$ cat src/rtl/apu_voice_engine.sv
// Multi-voice square-wave audio engine with per-voice decaying envelopes, OR-mixed to one bit.
// Define NOISE_EN to build the LFSR noise-burst channel; without it sfx_trig is ignored.
module apu_voice_engine #(
    parameter int NUM_VOICES = 4,
    parameter int PERIOD_W   = 9,
    parameter int ENV_W      = 5,
    parameter int ENV_SCALE  = 3,
    localparam int VOICE_W   = (NUM_VOICES > 1) ? $clog2(NUM_VOICES) : 1
) (
    input  logic                  clk,
    input  logic                  rst_n,
    input  logic                  line_tick,
    input  logic                  frame_tick,
    input  logic [9:0]            hpos,
    input  logic                  wr_en,
    input  logic [VOICE_W-1:0]    wr_voice,
    input  logic [PERIOD_W-1:0]   wr_period,
    input  logic [NUM_VOICES-1:0] voice_mask,
    input  logic                  sfx_trig,
    output logic                  audio_out,
    output logic [NUM_VOICES-1:0] voice_active,
    output logic                  noise_active
);

    localparam int CMP_W = (ENV_W + ENV_SCALE > 10) ? (ENV_W + ENV_SCALE) : 10;
    localparam logic [ENV_W-1:0] ENV_MAX = {ENV_W{1'b1}};

    logic [PERIOD_W-1:0]   period_q  [NUM_VOICES];
    logic [PERIOD_W-1:0]   counter_q [NUM_VOICES];
    logic [ENV_W-1:0]      env_q     [NUM_VOICES];
    logic [NUM_VOICES-1:0] phase_q;
    logic [NUM_VOICES-1:0] voice_audible;
    logic                  noise_audible;
    logic [CMP_W-1:0]      hpos_ext;

    assign hpos_ext = CMP_W'(hpos);

    // The envelope doubles as a pulse width: louder notes stay high for more of the line.
    function automatic logic env_gate(input logic [ENV_W-1:0] env, input logic [CMP_W-1:0] h);
        logic [CMP_W-1:0] limit;
        limit = CMP_W'(env) << ENV_SCALE;
        return h < limit;
    endfunction

    always_ff @(posedge clk or negedge rst_n) begin
        if (!rst_n) begin
            for (int i = 0; i < NUM_VOICES; i++) begin
                period_q[i]  <= '0;
                counter_q[i] <= '0;
                env_q[i]     <= '0;
            end
            phase_q <= '0;
        end else begin
            for (int i = 0; i < NUM_VOICES; i++) begin
                // A note-on overrides any tick landing on the same voice in the same cycle.
                if (wr_en && (wr_voice == VOICE_W'(i))) begin
                    period_q[i]  <= wr_period;
                    counter_q[i] <= '0;
                    phase_q[i]   <= 1'b0;
                    env_q[i]     <= ENV_MAX;
                end else begin
                    if (line_tick) begin
                        if (counter_q[i] == period_q[i]) begin
                            counter_q[i] <= '0;
                            phase_q[i]   <= ~phase_q[i];
                        end else begin
                            counter_q[i] <= counter_q[i] + PERIOD_W'(1);
                        end
                    end
                    if (frame_tick && (env_q[i] != '0)) begin
                        env_q[i] <= env_q[i] - ENV_W'(1);
                    end
                end
            end
        end
    end

    always_comb begin
        voice_active  = '0;
        voice_audible = '0;
        for (int i = 0; i < NUM_VOICES; i++) begin
            voice_active[i]  = (env_q[i] != '0);
            voice_audible[i] = phase_q[i] && (period_q[i] != '0) && voice_active[i]
                               && voice_mask[i] && env_gate(env_q[i], hpos_ext);
        end
    end

`ifdef NOISE_EN
    logic [12:0]      lfsr_q;
    logic [ENV_W-1:0] noise_env_q;
    logic             sfx_prev_q;
    logic             sfx_rise;
    logic             lfsr_fb;

    assign sfx_rise = sfx_trig & ~sfx_prev_q;
    assign lfsr_fb  = lfsr_q[12] ^ lfsr_q[11] ^ lfsr_q[10] ^ lfsr_q[7];

    always_ff @(posedge clk or negedge rst_n) begin
        if (!rst_n) begin
            lfsr_q      <= 13'h0001;
            noise_env_q <= '0;
            sfx_prev_q  <= 1'b0;
        end else begin
            sfx_prev_q <= sfx_trig;
            // The LFSR freezes between bursts so each burst continues the sequence.
            if (line_tick && (noise_env_q != '0)) begin
                lfsr_q <= {lfsr_q[11:0], lfsr_fb};
            end
            if (sfx_rise) begin
                noise_env_q <= ENV_MAX;
            end else if (frame_tick && (noise_env_q != '0)) begin
                noise_env_q <= noise_env_q - ENV_W'(1);
            end
        end
    end

    assign noise_active  = (noise_env_q != '0);
    assign noise_audible = lfsr_q[0] && noise_active && env_gate(noise_env_q, hpos_ext);
`else
    logic unused_sfx_trig;
    assign unused_sfx_trig = sfx_trig;
    assign noise_active    = 1'b0;
    assign noise_audible   = 1'b0;
`endif

    always_ff @(posedge clk or negedge rst_n) begin
        if (!rst_n) begin
            audio_out <= 1'b0;
        end else begin
            audio_out <= (|voice_audible) | noise_audible;
        end
    end

endmodule

$ cat config.mk
export PLATFORM = asap7
export DESIGN_NAME = apu_voice_engine
export DESIGN_NICKNAME = d
export VERILOG_FILES = /design/src/rtl/apu_voice_engine.sv
export SDC_FILE = /design/constraint.sdc
export NUM_CORES = 1
export LEC_CHECK = 0
export ABC_AREA = 1
export BUFFER_PORTS_ARGS = -buffer_cell BUFx2_ASAP7_75t_R
export CORE_ASPECT_RATIO = 0.75
export CORE_MARGIN = 1
export CORE_UTILIZATION = 25
export CORNER = TC
export DETAILED_ROUTE_END_ITERATION = 6
export GPL_ROUTABILITY_DRIVEN = 0
export GPL_TIMING_DRIVEN = 1
export PLACE_DENSITY = 0.54
export SLEW_MARGIN = 40
export SYNTH_ARGS = -nofsm -noshare
export SYNTH_HDL_FRONTEND = slang
export SYNTH_SLANG_ARGS = --single-unit
$ cat constraint.sdc
# times in ps, capacitances in fF
create_clock -name clk -period 275 [get_ports clk]
set_clock_uncertainty 10 [all_clocks]
set_input_delay 27.5 -clock clk [delete_from_list [all_inputs] [get_ports clk]]
set_output_delay 27.5 -clock clk [all_outputs]
set_load 2 [all_outputs]
==> metrics <==
kind of end point of the critical path=flip-flop; Std-Cell Rows=60; total internal power=988.6 µW; Async S/R FF share, synth=1.000; sequential-to-total area share from yosys stat=0.4115; power per standard cell area=14830 nW/µm²; worst-case hold slack=2.201 ps; number of search-and-repair iterations in the first detailed-routing pass=3; vias after detailed routing=5814; via count of the first global-routing pass=5101; half-perimeter wire length after placement=1.329 mm; post-route DRC violation count=0; #FFs+latches synth=97; buffer cell driving the clock tree root=BUFx8; global-route wire length before repair=2.738 mm; clock buffer count from CTS=9; average footprint of a synthesized cell=0.1434 µm²; overall global routing resource usage=0.05044; FF-to-FF setup slack=6 ps; Die Area=437.8 µm²; origin of the critical flop-to-flop path=counter_q[35]$_DFFE_PN0P_; clk buf depth=2; count of buffers from port buffering=31; ratio of final minimum period to clock period=0.9789; layout-stage area growth over the synthesis result=20.30%; total count of hold-check failures in the final report=0; peak ir drop on the vdd network=5164 µV; worst-case reg-to-reg path depth=8; WP data arrival=299 ps; clock latency at the later pin of the worst-skew pair=59 ps; most instantiated flip-flop cell in the synthesis netlist=DFFASRHQNx1; required arrival time at the worst endpoint=305 ps; Switching Share=0.3797; WHS Endpoint=period_q[1]$_DFFE_PN0P_; Synth Instances=623; total inserted antenna cells=0; width of the chip=23.83 µm; endpoint of the lowest-slack register-to-register path=counter_q[29]$_DFFE_PN0P_; Setup-failing EPs final=0; count of synthesis-stage warnings from yosys=1; min Tclk post-route=269.2 ps; clock tree from TritonCTS=built; total power of the final layout=1.594 mW; kind of start point of the critical path=flip-flop; critical path start-end classification=reg -> reg; Final Max Slew Viols=0; path type of the worst min-delay path=in -> reg; Mapped Area=89.36 µm²; net switching power=605.2 µW; post-detailed-route wirelength per cell=1.887 µm; worst slew margin relative to its limit=0.6431; total grt overflow=0; number of top-level design ports=37; slew of the pin with the lowest slew margin=114.2 ps; drt via density=6.152; outcome=finished, final reports clean; clock transition at the registers of the reported paths=21 ps; max_cap viols=0; Routed Antenna Nets=0; Static Leak=73.96 nW; nets=851; initial DRC count=141; total detailed-routing wirelength=1.783 mm; origin of the worst min-delay path=wr_period[1]; critical path fanouts, max=5; total number of clock tree sinks=97; H-tree level count=3; Comb pwr share=0.425; Yosys cell types=36; unrepaired setup endpoints after global routing=true; Die Y-Extent=18.37 µm; Achievable Freq=3.715 GHz; pin count of the biggest net entering global routing=38; proportion of power drawn by flip-flops and latches=0.378; commonest non-fill, non-tap cells in the layout=DFFASRHQNx1, TIEHIx1, NOR2x1; core region area=352.5 µm²; worst hold stages=3; Clk pwr share=0.196; final core utilization=0.3049; layout cell share with drive strength beyond 1=0.2703; Initial Utilization=0.2535
synth_stat cells (5+ instances only):
library cell / count / area, µm²
XNOR2x1: 6 / 1.050
AO21x1: 60 / 5.249
AND2x2: 13 / 1.137
OAI21x1: 39 / 4.549
BUFx3: 5 / 0.4374
NAND3x1: 17 / 2.726
AOI21x1: 20 / 2.333
XOR2x2: 33 / 5.293
DFFASRHQNx1: 97 / 36.77
BUFx2: 13 / 0.9477
INVx1: 60 / 2.624
AND3x1: 16 / 1.400
AND4x1: 10 / 1.021
XNOR2x2: 19 / 3.047
NAND2x1: 60 / 5.249
OA21x2: 7 / 0.7144
NOR2x2: 13 / 1.895
OR3x1: 10 / 0.8748
NOR2x1: 95 / 8.311
registers in the layout, indices dropped and copies added (netlist names):
register,cells
period_q,36
counter_q,36
audio_out,1
phase_q,4
env_q,20
through the flow:
| stage | cells | setup TNS [ps] | area, µm² | setup WS, ps |
|---|---|---|---|---|
| 2_1_floorplan | 719 | 0 | 93.56 | 11.21 |
| 3_3_place_gp | 898 | 0 | 102.1 | 0.3630 |
| 3_5_place_dp | 898 | -2.692 | 102.1 | -1.136 |
| 4_1_cts | 932 | -0.6624 | 106.3 | -0.6624 |
| 5_1_grt | 945 | -1.892 | 107.5 | -1.734 |
| 6_report | 945 | 0 | 107.5 | 5.809 |
layout make-up:
cell class,instances,area (µm²)
clock buffers,10,1.779
tie cells,98,4.287
inverters,64,2.916
flip-flops and latches,97,36.77
fillers,1632,245.0
clock inverters,6,1.108
repair buffers,111,9.331
well taps,120,3.499
multi-input cells,439,47.81
cells by family after synthesis:
family,Yosys count,synth area share
AO/OA/AOI/OAI,134,0.1566
XOR/XNOR,60,0.1090
buffers and inverters,85,0.05254
flip-flops,97,0.4115
other,2,0.0009790
AND/OR/NAND/NOR,245,0.2694
worst max-delay path: stages, from the launching register on:
cell and delay [ps]:
DFFASRHQNx1 74, XOR2x2 43, NOR2x1 11, NAND2x1 13, NOR2x1 14, AND2x2 23, AOI21x1 26, INVx2 19
NOR2x1 15
repair_timing:
action | 4_1_cts | 5_1_grt
setup buffers | 6 | 14
endpoints found under the setup margin | 3 | 15
pin swaps | 1 | 9
gates resized for setup | 0 | 1
hold buffers | 12 | 0
hold endpoints to repair | 61 | 0
routing by layer:
metal	GRT usage	wire length [µm]	vias to the layer above
M1	-	-	2282
M2	0.1423	892	3298
M3	0.08021	732	213
M4	0.01903	136	21
M5	0.009735	21	0
M6	0	0	0
M7	0	0	-
how the worst max path moves through the flow:
stage	startpoint	to	slack, ps	cells after the start
CTS	env_q[13]$_DFFE_PN0P_	voice_active[1]	-0.7	3
floorplan	period_q[22]$_DFFE_PN0P_	counter_q[19]$_DFFE_PN0P_	11	6
global route	counter_q[35]$_DFFE_PN0P_	counter_q[29]$_DFFE_PN0P_	-2	8
detailed placement	counter_q[9]$_DFFE_PN0P_	counter_q[16]$_DFFE_PN0P_	-1	7
finish	counter_q[35]$_DFFE_PN0P_	counter_q[29]$_DFFE_PN0P_	6	8
global placement	counter_q[9]$_DFFE_PN0P_	counter_q[16]$_DFFE_PN0P_	0.4	7
power groups by stage:
stage / Combinational [mW] / Clock [mW] / Sequential [mW]
after global routing: 0.712 / 0.334 / 0.612
after CTS: 0.670 / 0.322 / 0.605
after floorplan: 0.528 / 0 / 0.620
after global placement: 0.644 / 0 / 0.620
after detailed placement: 0.646 / 0 / 0.619
final: 0.678 / 0.313 / 0.603
Power figures use the tool's default switching activity.
